<file path="src/rtl/mem_arbiter.sv">
// -----------------------------------------------------------------------------
// mem_arbiter
//
// Round-robin arbiter that shares one single-port synchronous RAM between three
// requesters: instruction fetch (0), operand-stack spill/fill (1) and
// linear-memory load/store (2). One transaction is in flight at a time.
// Addresses at or above MEM_WORDS are answered with an error response and no
// memory access.
//
// Ports
//   clk          rising-edge clock
//   reset        asynchronous active-low reset
//   req_valid    per-requester request (bit i = requester i)
//   req_we       per-requester write enable
//   req_addr     packed addresses, requester i at [i*ADDR_WIDTH +: ADDR_WIDTH]
//   req_wdata    packed write data, requester i at [i*DATA_WIDTH +: DATA_WIDTH]
//   req_ready    one-hot accept (combinational, only in IDLE)
//   resp_valid   one-hot, one-cycle response pulse
//   resp_rdata   read data (0 for writes and errors), valid with resp_valid
//   resp_err     out-of-range flag, valid with resp_valid
//   mem_en       memory strobe (one cycle per access)
//   mem_we       memory write enable
//   mem_addr     memory address (holds last value)
//   mem_wdata    memory write data (holds last value)
//   mem_rdata    memory read data, valid MEM_LATENCY cycles after mem_en
//   busy         high whenever the arbiter is not idle
// -----------------------------------------------------------------------------
module mem_arbiter #(
  parameter int ADDR_WIDTH  = 16,
  parameter int DATA_WIDTH  = 64,
  parameter int MEM_WORDS   = 65536,
  parameter int MEM_LATENCY = 1      // legal range 1..4
) (
  input  logic                    clk,
  input  logic                    reset,
  input  logic [2:0]              req_valid,
  input  logic [2:0]              req_we,
  input  logic [3*ADDR_WIDTH-1:0] req_addr,
  input  logic [3*DATA_WIDTH-1:0] req_wdata,
  output logic [2:0]              req_ready,
  output logic [2:0]              resp_valid,
  output logic [DATA_WIDTH-1:0]   resp_rdata,
  output logic                    resp_err,
  output logic                    mem_en,
  output logic                    mem_we,
  output logic [ADDR_WIDTH-1:0]   mem_addr,
  output logic [DATA_WIDTH-1:0]   mem_wdata,
  input  logic [DATA_WIDTH-1:0]   mem_rdata,
  output logic                    busy
);

  typedef enum logic [1:0] {
    ST_IDLE,
    ST_ISSUE,
    ST_WAIT,
    ST_ERR
  } state_t;

  // Range limit one bit wider than the address so MEM_WORDS == 2**ADDR_WIDTH
  // (every address valid) is representable.
  localparam logic [ADDR_WIDTH:0] LP_LIMIT =
    (MEM_WORDS >= (2 ** ADDR_WIDTH)) ? {1'b1, {ADDR_WIDTH{1'b0}}}
                                     : (ADDR_WIDTH + 1)'(MEM_WORDS);

  state_t                  r_state;
  state_t                  w_next_state;
  logic [1:0]              r_ptr;
  logic [1:0]              r_id;
  logic                    r_we;
  logic [ADDR_WIDTH-1:0]   r_addr;
  logic [DATA_WIDTH-1:0]   r_wdata;
  logic [2:0]              r_cnt;

  logic [2:0]              w_pick;
  logic [1:0]              w_grant;
  logic                    w_accept;
  logic [ADDR_WIDTH-1:0]   w_win_addr;
  logic                    w_in_range;

  // Round-robin search: ptr has the highest priority, then ptr+1, ptr+2 mod 3.
  // Iterating from the lowest priority up lets the highest-priority hit win.
  function automatic logic [2:0] rr_pick(input logic [2:0] valid,
                                         input logic [1:0] ptr);
    logic [2:0] pick;
    logic [1:0] idx;
    pick = '0;
    for (int off = 2; off >= 0; off--) begin
      idx = 2'((32'(ptr) + off) % 3);
      if (valid[idx]) pick = 3'b001 << idx;
    end
    return pick;
  endfunction

  assign w_pick     = rr_pick(req_valid, r_ptr);
  assign w_grant    = w_pick[2] ? 2'd2 : (w_pick[1] ? 2'd1 : 2'd0);
  // Gating with reset keeps req_ready at zero while reset is held.
  assign w_accept   = reset && (r_state == ST_IDLE) && (|req_valid);
  assign w_win_addr = req_addr[w_grant*ADDR_WIDTH +: ADDR_WIDTH];
  assign w_in_range = ({1'b0, w_win_addr} < LP_LIMIT);

  assign mem_addr   = r_addr;
  assign mem_wdata  = r_wdata;

  // NOTE: sequential state is updated with non-blocking assignments so every
  // register samples pre-edge values regardless of block ordering.
  always_ff @(posedge clk or negedge reset) begin
    if (!reset) begin
      r_state <= ST_IDLE;
    end else begin
      r_state <= w_next_state;
    end
  end

  // NOTE: every output of this block gets a default first, so no path leaves
  // a signal unassigned and no latch is inferred.
  always_comb begin
    w_next_state = r_state;
    req_ready    = 3'b000;
    mem_en       = 1'b0;
    mem_we       = 1'b0;
    busy         = 1'b1;
    case (r_state)
      ST_IDLE: begin
        busy = 1'b0;
        if (w_accept) begin
          req_ready    = w_pick;
          w_next_state = w_in_range ? ST_ISSUE : ST_ERR;
        end
      end
      ST_ISSUE: begin
        mem_en       = 1'b1;
        mem_we       = r_we;
        w_next_state = ST_WAIT;
      end
      ST_WAIT: begin
        // The counter reads 1 in the cycle mem_rdata is valid.
        if (r_cnt == 3'd1) w_next_state = ST_IDLE;
      end
      ST_ERR: begin
        w_next_state = ST_IDLE;
      end
      default: begin
        w_next_state = ST_IDLE;
      end
    endcase
  end

  always_ff @(posedge clk or negedge reset) begin
    if (!reset) begin
      r_ptr      <= 2'd0;
      r_id       <= 2'd0;
      r_we       <= 1'b0;
      r_addr     <= '0;
      r_wdata    <= '0;
      r_cnt      <= 3'd0;
      resp_valid <= 3'b000;
      resp_rdata <= '0;
      resp_err   <= 1'b0;
    end else begin
      // Response outputs are single-cycle pulses.
      resp_valid <= 3'b000;
      resp_err   <= 1'b0;
      case (r_state)
        ST_IDLE: begin
          if (w_accept) begin
            r_id    <= w_grant;
            r_we    <= req_we[w_grant];
            r_addr  <= w_win_addr;
            r_wdata <= req_wdata[w_grant*DATA_WIDTH +: DATA_WIDTH];
            r_ptr   <= (w_grant == 2'd2) ? 2'd0 : w_grant + 2'd1;
          end
        end
        ST_ISSUE: begin
          r_cnt <= 3'(MEM_LATENCY);
        end
        ST_WAIT: begin
          r_cnt <= r_cnt - 3'd1;
          if (r_cnt == 3'd1) begin
            resp_valid <= 3'b001 << r_id;
            resp_rdata <= r_we ? '0 : mem_rdata;
          end
        end
        ST_ERR: begin
          resp_valid <= 3'b001 << r_id;
          resp_err   <= 1'b1;
          resp_rdata <= '0;
        end
        default: ;
      endcase
    end
  end

endmodule

</file>
<file path="config.mk">
export PLATFORM = asap7
export DESIGN_NAME = mem_arbiter
export DESIGN_NICKNAME = d
export VERILOG_FILES = /design/src/rtl/mem_arbiter.sv
export SDC_FILE = /design/constraint.sdc
export NUM_CORES = 1
export LEC_CHECK = 0
export BUFFER_PORTS_ARGS = -buffer_cell BUFx2_ASAP7_75t_R
export CAP_MARGIN = 20
export CELL_PAD_IN_SITES_DETAIL_PLACEMENT = 1
export CELL_PAD_IN_SITES_GLOBAL_PLACEMENT = 1
export CORE_MARGIN = 1
export CORE_UTILIZATION = 37
export CORNER = TC
export CTS_CLUSTER_DIAMETER = 40
export CTS_CLUSTER_SIZE = 24
export DETAILED_ROUTE_END_ITERATION = 7
export MAX_ROUTING_LAYER = M5
export PLACE_DENSITY_LB_ADDON = 0.1
export SLEW_MARGIN = 15
export SYNTH_ARGS = -nofsm -noshare
export SYNTH_HDL_FRONTEND = slang
export SYNTH_SLANG_ARGS = --single-unit
</file>
<file path="constraint.sdc">
# times in ps, capacitances in fF
create_clock -name clk -period 280 [get_ports clk]
set_input_delay 42 -clock clk [delete_from_list [all_inputs] [get_ports clk]]
set_output_delay 42 -clock clk [all_outputs]
set_load 0.5 [all_outputs]
</file>
==> results of run 1 <==
[worst max-delay path: stages (launching register included)]
cell         delay (ps)
DFFASRHQNx1          77
OR3x1                43
AOI21x1              17
BUFx3                22
AND2x4               19
BUFx6f               15
[sequential cells by signal, indices dropped and copies added (netlist names)]
| signal | flops |
|---|---|
| resp_rdata | 64 |
| resp_err | 1 |
| resp_valid | 3 |
| mem_wdata | 64 |
| r_we | 1 |
| mem_addr | 16 |
| r_cnt | 3 |
| r_id | 2 |
| r_ptr | 1 |
| r_state | 2 |
[final timing paths]
path / startpoint / end / slack [ps] / depth (start not counted)
setup / recovery: r_ptr[0] / req_ready[2] / -42 / 5
hold / removal: req_wdata[29] / mem_wdata[29] / 5 / 3
setup reg to reg: r_id[0] / mem_wdata[2] / -16 / 10
hold reg to reg: r_id[1] / resp_valid[0] / 67 / 1
max in group asynchronous: reset / resp_rdata[32] / 174 / 4
min in group asynchronous: reset / mem_wdata[26] / 18 / 4
[power by group through the flow]
stage	logic, mW	clock network [mW]	registers [mW]
detailed placement	1.78	0	1.13
global route	2.15	0.616	1.13
CTS	1.88	0.598	1.11
global placement	1.77	0	1.13
finish	2.05	0.588	1.12
floorplan	1.23	0	1.12
[area by class of cell]
class / count / area (um2) / share of cell area
Tap cell: 136 / 3.97 / 0.0196
Tie cell: 157 / 6.87 / 0.0339
Multi-Input combinational cell: 498 / 55.6 / 0.274
Timing Repair Buffer: 788 / 64.6 / 0.318
Clock buffer: 21 / 3.99 / 0.0197
Clock inverter: 11 / 1.22 / 0.00604
Inverter: 158 / 7.09 / 0.0349
Sequential cell: 157 / 59.5 / 0.293
[cell usage after synthesis (2+ instances only)]
cell | n | area [um2]
AND2x2 | 4 | 0.350
AND3x1 | 152 | 13.3
AO21x1 | 45 | 3.94
AO21x2 | 27 | 2.76
AO221x1 | 81 | 11.8
AO22x2 | 80 | 11.7
AOI21x1 | 3 | 0.350
BUFx2 | 69 | 5.03
BUFx3 | 10 | 0.875
BUFx6f | 10 | 1.46
DFFASRHQNx1 | 157 | 59.5
INVx1 | 155 | 6.78
INVx4 | 2 | 0.175
NAND2x1 | 4 | 0.350
NAND2x2 | 3 | 0.437
NOR2x1 | 3 | 0.262
OA21x2 | 82 | 8.37
OR3x1 | 6 | 0.525
[layer usage]
metal	up-vias	part of all wire	wire, um
M1	4794	-	-
M2	7152	0.34	1660
M3	1069	0.47	2340
M4	297	0.13	644
M5	0	0.060	298
M6	0	0	0
M7	-	0	0
[stage by stage]
| step | cells | power, mW | hold slack, ps | setup slack (ps) | util |
|---|---|---|---|---|---|
| floorplan | 1061 | 2.35 | 20.8 | 23.4 | - |
| global placement | 1612 | 2.89 | 67.0 | 10.0 | 0.501 |
| detailed placement | 1612 | 2.91 | 67.4 | 5.94 | 0.501 |
| CTS | 1882 | 3.60 | 0.0636 | -44.5 | 0.570 |
| global route | 1926 | 3.89 | 0.148 | -52.5 | 0.593 |
| finish | 1926 | 3.76 | 5.45 | -42.1 | 0.593 |
[cell families after synthesis]
group | share of synthesized area
buffers and inverters | 0.114
XOR/XNOR | 0.00124
flip-flops | 0.460
AND/OR/NAND/NOR | 0.121
AO/OA/AOI/OAI | 0.304
other | 0.000338
[timing repair]
| action | CTS | global route |
|---|---|---|
| pin swaps | 8 | 12 |
| gates resized for setup | 22 | 76 |
| gates cloned | 0 | 20 |
| setup buffers | 16 | 14 |
| hold endpoints to repair | 152 | 12 |
| hold buffers | 222 | 12 |
| setup endpoints to repair | 5 | 126 |
==> impl_metrics.toml, run 1 <==
[global_routing]
grt_pass1_wl_mm = 6.98
gr-usage-m4 = 0.0618
busiest_layer = "M2"
grt_overflow = 0
grt_max_degree = 119
use_m2 = 0.276
grt_pass1_vias = 12600
grt_util_m3 = 0.248
grt.total_usage = 0.167

[worst_setup_path]
worst_ep_arrival_time_ps = 280
crit_type = "reg2out"
cp-end-kind = "output port"
crit_required_ps = 238
cp_max_fo = 5
cp-start-kind = "flip-flop"

[status]
status = "complete, but fails checks"
violations = "negative setup slack"

[timing]
setup_violations = 63
rsz0062_at_grt = "true"
max_slew.worst_pin.slew_ps = 236
setup_slack_ps = -42.1
max_freq_mhz = 3100
fin_crit_ps = 322
min_period_over_period = 1.15
final_hold_viol_count = 0
slew_headroom = 0.262
skew_ps = 6.68
slew_viol_final = 0
fin_tns_setup_ps = -740

[cts]
htreeDepth = 4
ctsRootBufferMaster = "BUFx4"
numCtsBuffers = 17
insertion_delay_ps = 86
cts_tree = "done"
clockBufferDepth = 2
cts.sinks = 157
clk_pin_slew_worst_paths_ps = 18

[drt]
initialDrtViolationCount = 322
wl_per_cell_um = 2.57
route.detailed.drc = 0
firstDrtPassIters = 5
via_per_inst = 6.91
antenna_left = 0
routed_wl_mm = 4.95
vias = 13300

[die]
die_area_um2 = 429
die_h_um = 20.7
start_util = 0.379
coreArea_um2 = 342
rows = 68
io-pin-count = 466
die_w_um = 20.7

[yosys]
synthCells = 905
synth_flop_cell = "DFFASRHQNx1"
ys_types = 30
synth_area_um2 = 130
ys_warn_count = 1
syn_avg_cell_area_um2 = 0.143
ys_seq_area_frac = 0.460
ys_async_sr_fraction = 1.00
ys_ff_latch = 157

[cells_and_area]
antenna_cells = 0
mostFrequentLayoutCells = "BUFx2 (696), DFFASRHQNx1 (157), TIEHIx1 (157)"
fin_nets = 2089
nFillCells = 2680
drive_gt1_frac = 0.574
syn2layout_area_growth_pct = 56.6
layout_commonest_cell = "BUFx2"
fin_area_um2 = 203

[power_and_ir_drop]
p_seq_frac = 0.297
switchingPower_mw = 1.30
p_per_area_nw_per_um2 = 18500
p_leak_nw = 156
peakVddDrop_v = 0.00656
clkPwrFrac = 0.157
p_int_mw = 2.46
p_sw_frac = 0.346
comb_power_share = 0.546

[min_path]
hp-class = "in2reg"

[placed_design]
gp_congestion = 0.610
hpwlAfterDp_mm = 3.23
dpl_cell_area_um2 = 171
io_buffers = 465

[flow_run]
cap_violations = 0
Power figures use the tool's default switching activity.
==> inputs of run 2 (changes only) <==
--- a/config.mk
+++ b/config.mk
@@ -7,16 +7,14 @@
 export LEC_CHECK = 0
 export BUFFER_PORTS_ARGS = -buffer_cell BUFx2_ASAP7_75t_R
 export CAP_MARGIN = 20
-export CELL_PAD_IN_SITES_DETAIL_PLACEMENT = 1
-export CELL_PAD_IN_SITES_GLOBAL_PLACEMENT = 1
 export CORE_MARGIN = 1
-export CORE_UTILIZATION = 37
+export CORE_UTILIZATION = 49
 export CORNER = TC
 export CTS_CLUSTER_DIAMETER = 40
 export CTS_CLUSTER_SIZE = 24
 export DETAILED_ROUTE_END_ITERATION = 7
 export MAX_ROUTING_LAYER = M5
-export PLACE_DENSITY_LB_ADDON = 0.1
+export PLACE_DENSITY = 0.82
 export SLEW_MARGIN = 15
 export SYNTH_ARGS = -nofsm -noshare
 export SYNTH_HDL_FRONTEND = slang
==> impl_metrics.toml, run 2 (synthesis gave the netlist of run 1 again) <==
[status]
violations = "negative setup slack"
status = "complete, but fails checks"

[cells_and_area]
multi_input_area_um2 = 55.5
finalCoreUtilization = 0.760
layout_commonest_cell = "BUFx2"
seq_area_um2 = 59.5
nFillCells = 1120
fin_nets = 2044
mostFrequentLayoutCells = "BUFx2 (679), DFFASRHQNx1 (157), TIEHIx1 (157)"
drive_gt1_frac = 0.564
antenna_cells = 0
syn2layout_area_growth_pct = 51.5

[timing]
skew_ps = 5.73
setup_slack_ps = -40.8
final_hold_viol_count = 0
max_freq_mhz = 3120
whs_ps = 3.63
max_slew.worst_pin.slew_ps = 188
fin_tns_setup_ps = -468
fin_crit_ps = 321
rsz0062_at_grt = "true"
slew_viol_final = 0
slew_headroom = 0.413
setup_violations = 38
min_period_over_period = 1.15

[drt]
vias = 13400
drt-m2-wl_mm = 1.26
wl_per_cell_um = 2.37
route.detailed.drc = 0
firstDrtPassIters = 7
routed_wl_mm = 4.41
antenna_left = 0
initialDrtViolationCount = 505
wl_m3_mm = 1.99
via_per_inst = 7.20
m4WireLength_um = 815

[worst_setup_path]
path_cells = "BUFx3 > INVx2 > BUFx3 > OR3x1 > AND4x2 > BUFx3"
r2r_setup_slack_ps = -16
crit_type = "reg2out"
worst_ep_arrival_time_ps = 279
cp_max_fo = 3
cpMostUsedCell = "BUFx3"
cp-end-kind = "output port"
crit_required_ps = 238
cp-start-kind = "flip-flop"
reg2reg_depth = 4
cp_slowest_cell = "DFFASRHQNx1"
critPathMaxStageDelay_ps = 65

[cts]
insertion_delay_ps = 84
numCtsBuffers = 17
clk_pin_slew_worst_paths_ps = 17
cts.sinks = 157
clockBufferDepth = 2
htreeDepth = 4
cts_tree = "done"
ctsRootBufferMaster = "BUFx4"

[power_and_ir_drop]
p_leak_nw = 145
p_total_mw = 3.63
p_per_area_nw_per_um2 = 18500
peakVddDrop_v = 0.00811

[global_routing]
grt.total_usage = 0.199
grt_pass1_vias = 12300
grt_max_degree = 109
grt_pass1_wl_mm = 6.58
grt_overflow = 0

[die]
start_util = 0.502
die_area_um2 = 333
rows = 59
die_w_um = 18.3
io-pin-count = 466
coreArea_um2 = 258
die_h_um = 18.3

[flow_run]
cap_violations = 0

[placed_design]
hpwlAfterDp_mm = 2.99
io_buffers = 465
preCtsSetupSlack_ps = 7.21
gp_congestion = 0.643

[min_path]
hp-class = "in2reg"
hold_depth = 3
[run 2: critical path: cells and delay by family, from the launching register on]
kind          cells  cell delay (ps)
buf+inv           4               76
flops             1               65
simple gates      2               52
[run 2: worst paths after layout]
path | startpoint | endpoint
min | req_wdata[18] | mem_wdata[18]
min in group asynchronous | reset | resp_rdata[15]
max | r_ptr[0] | req_ready[0]
max reg2reg | r_state[0] | mem_wdata[27]
min reg2reg | r_id[1] | resp_valid[0]
max in group asynchronous | reset | mem_wdata[35]
[run 2: metrics by stage]
stage               std cells  instance area (um2)
finish                   1863                  196
global route             1863                  196
floorplan                1061                  136
detailed placement       1589                  170
global placement         1589                  170
CTS                      1831                  192
[run 2: report_power, final]
group	switching, mW	internal [mW]
clock	0.301	0.308
combinational	0.892	1.02
sequential	0.0925	1.02
[run 2: timing repair]
action,CTS,global route
endpoints found under the hold margin,145,66
pin swaps,5,7
setup buffers,10,8
gates cloned,1,2
setup endpoints to repair,5,63
hold buffers,199,21
resized for setup,9,24
[run 2: layout make-up]
type                       count  area share
sequential                   157       0.303
timing repair buffer         742       0.293
multi-input combinational    498       0.283
inverter                     158      0.0363
tie                          157      0.0350
clock buffer                  19      0.0191
tap                          118      0.0175
clock inverter                13      0.0126
timing repair inverter         1    0.000446
[run 2: layer usage]
metal	share of wire	track usage
M5	0.079	0.0731
M7	0	-
M6	0	-
M3	0.45	0.285
M2	0.29	0.329
M4	0.18	0.0709
==> inputs of run 3 (changes only) <==
--- a/config.mk
+++ b/config.mk
@@ -5,16 +5,18 @@
 export SDC_FILE = /design/constraint.sdc
 export NUM_CORES = 1
 export LEC_CHECK = 0
+export ABC_AREA = 1
 export BUFFER_PORTS_ARGS = -buffer_cell BUFx2_ASAP7_75t_R
 export CAP_MARGIN = 20
 export CORE_MARGIN = 1
-export CORE_UTILIZATION = 49
+export CORE_UTILIZATION = 52
 export CORNER = TC
 export CTS_CLUSTER_DIAMETER = 40
 export CTS_CLUSTER_SIZE = 24
 export DETAILED_ROUTE_END_ITERATION = 7
+export GPL_TIMING_DRIVEN = 0
 export MAX_ROUTING_LAYER = M5
-export PLACE_DENSITY = 0.82
+export PLACE_DENSITY = 0.84
 export SLEW_MARGIN = 15
 export SYNTH_ARGS = -nofsm -noshare
 export SYNTH_HDL_FRONTEND = slang
==> impl_metrics.toml, run 3 <==
[status]
status = "complete, but fails checks"
violations = "negative setup slack"

[placed_design]
hpwlAfterDp_mm = 3.34
io_buffers = 465
dpl_cell_area_um2 = 203
gp_congestion = 0.688
post-place-cells = 2095

[timing]
fin_crit_ps = 334
slew_viol_final = 0
min_period_over_period = 1.19
max_slew.worst_pin.slew_ps = 249
max_freq_mhz = 3000
whs_ps = 6.46
final_hold_viol_count = 0
setup_violations = 144
setup_slack_ps = -53.7
slew_headroom = 0.221
rsz0062_at_grt = "true"
skew_ps = 6.97

[worst_setup_path]
crit_buf_inv = 3
critPathMaxStageDelay_ps = 66
r2r_setup_slack_ps = -40
reg2reg_depth = 13
worst_ep_arrival_time_ps = 292
path_delay_family = "flip-flops"
path_depth = 7
crit_type = "reg2out"
cp_max_fo = 4
cp-start-kind = "flip-flop"
cp_slowest_cell = "DFFASRHQNx1"
cpMostUsedCell = "NOR2x2"
cp-end-kind = "output port"
path_cells = "INVx2 > NOR2x2 > AOI21x1 > NAND2x2 > INVx6 > NOR2x2 > BUFx3"
crit_required_ps = 238

[yosys]
synth_area_um2 = 158
synth_top_area_cell = "DFFASRHQNx1"
yosysMostFrequentCell = "INVx1"
ys_warn_count = 1
ys_async_sr_fraction = 1.00
synth_flop_cell = "DFFASRHQNx1"
synthCells = 1344
syn_avg_cell_area_um2 = 0.118
netlist_top_cells_count = "INVx1 (304), NOR2x1 (299), NAND2x1 (247)"
ys_types = 21
synth_top_area_share = 0.377
yosys-top-cells-area = "DFFASRHQNx1 (38%), NOR2x1 (17%), NAND2x1 (14%), AOI21x1 (12%), INVx1 (8.4%)"
ys_seq_area_frac = 0.377
ys_ff_latch = 157

[die]
die_area_um2 = 378
die_h_um = 19.4
die_w_um = 19.4
coreArea_um2 = 300
rows = 64
io-pin-count = 466
start_util = 0.526

[power_and_ir_drop]
peakVddDrop_v = 0.00828
p_leak_nw = 202
p_total_mw = 4.88
p_per_area_nw_per_um2 = 19200

[cts]
ctsRootBufferMaster = "BUFx4"
clk_pin_slew_worst_paths_ps = 19
cts.sinks = 157
htreeDepth = 4
cts_tree = "done"
numCtsBuffers = 17
clockBufferDepth = 2
insertion_delay_ps = 87

[cells_and_area]
nFillCells = 958
layout_commonest_cell = "BUFx2"
fin_nets = 2750
syn2layout_area_growth_pct = 61.2
fin_cells = 2579
fin_area_um2 = 255
mostFrequentLayoutCells = "BUFx2 (855), INVx1 (301), NOR2x1 (289)"
multi_input_area_um2 = 78.4
finalCoreUtilization = 0.848
seq_area_um2 = 59.5
antenna_cells = 0
drive_gt1_frac = 0.443

[drt]
m4WireLength_um = 874
routed_wl_mm = 5.98
antenna_left = 0
drt-m2-wl_mm = 1.63
route.detailed.drc = 0
firstDrtPassIters = 6
via_per_inst = 6.45
initialDrtViolationCount = 254
wl_m3_mm = 3.10
vias = 16600
wl_per_cell_um = 2.32

[min_path]
hold_depth = 6
hp-class = "in2reg"

[global_routing]
grt_pass1_vias = 16000
grt_max_degree = 52
grt_overflow = 0
grt_pass1_wl_mm = 8.46
grt.total_usage = 0.230

[flow_run]
cap_violations = 0
run 3: cell type report:
class | count | area share
buffer | 73 | 0.0498
inverter | 307 | 0.0536
clock buffer | 22 | 0.0163
tap | 128 | 0.0147
timing repair buffer | 923 | 0.292
sequential | 157 | 0.234
clock inverter | 10 | 0.00464
tie | 157 | 0.0270
multi-input combinational | 802 | 0.308
run 3: final timing paths:
kind | end | start
min in group asynchronous | resp_rdata[33] | reset
worst min-delay path | mem_wdata[52] | req_wdata[52]
worst max register to register | mem_addr[2] | r_id[0]
worst min register to register | r_cnt[1] | r_cnt[1]
worst max-delay path | req_ready[0] | r_ptr[0]
max in group asynchronous | mem_addr[6] | reset
run 3: per-layer routing:
metal  global-route usage  part of all wire  vias up
M1                      -                 -     5938
M6                      -                 0        0
M7                      -                 0        -
M5                 0.0659             0.063        0
M2                  0.345              0.27     8485
M3                  0.384              0.52     1858
M4                 0.0647              0.15      351
run 3: worst reg2reg max path, stage delays in order, from the launching register on:
cell	delay [ps]
DFFASRHQNx1	60
BUFx6f	26
BUFx6f	20
AOI21x1	17
NAND2x2	16
NAND2x2	24
INVx6	12
BUFx6f	22
BUFx12f	23
BUFx6f	22
BUFx12f	19
NAND2x2	12
NAND2x1	14
NAND2x1	14
run 3: per-stage QoR:
stage | TNS (ps) | setup slack, ps
after floorplan | 0 | 9.54
after global placement | -38373 | -366
after detailed placement | -8828 | -114
after CTS | -1376 | -65.8
after global routing | -3187 | -62.9
final | -2411 | -53.7
run 3: report_power, final:
group          internal, mW  switching (mW)
sequential             1.04           0.241
clock                 0.320           0.290
combinational          1.46            1.53
run 3: what timing repair did:
item / CTS / global route
endpoints found under the setup margin: 145 / 153
pin swaps: 9 / 18
setup buffers: 22 / 17
gates resized for setup: 178 / 104
endpoints found under the hold margin: 196 / 4
gates cloned: 18 / 10
hold buffers: 392 / 1
run 3: kinds of logic after synthesis:
logic type / share of synthesized area
other cells: 0.000277
flops: 0.377
buf+inv: 0.144
compound gates: 0.165
simple gates: 0.315
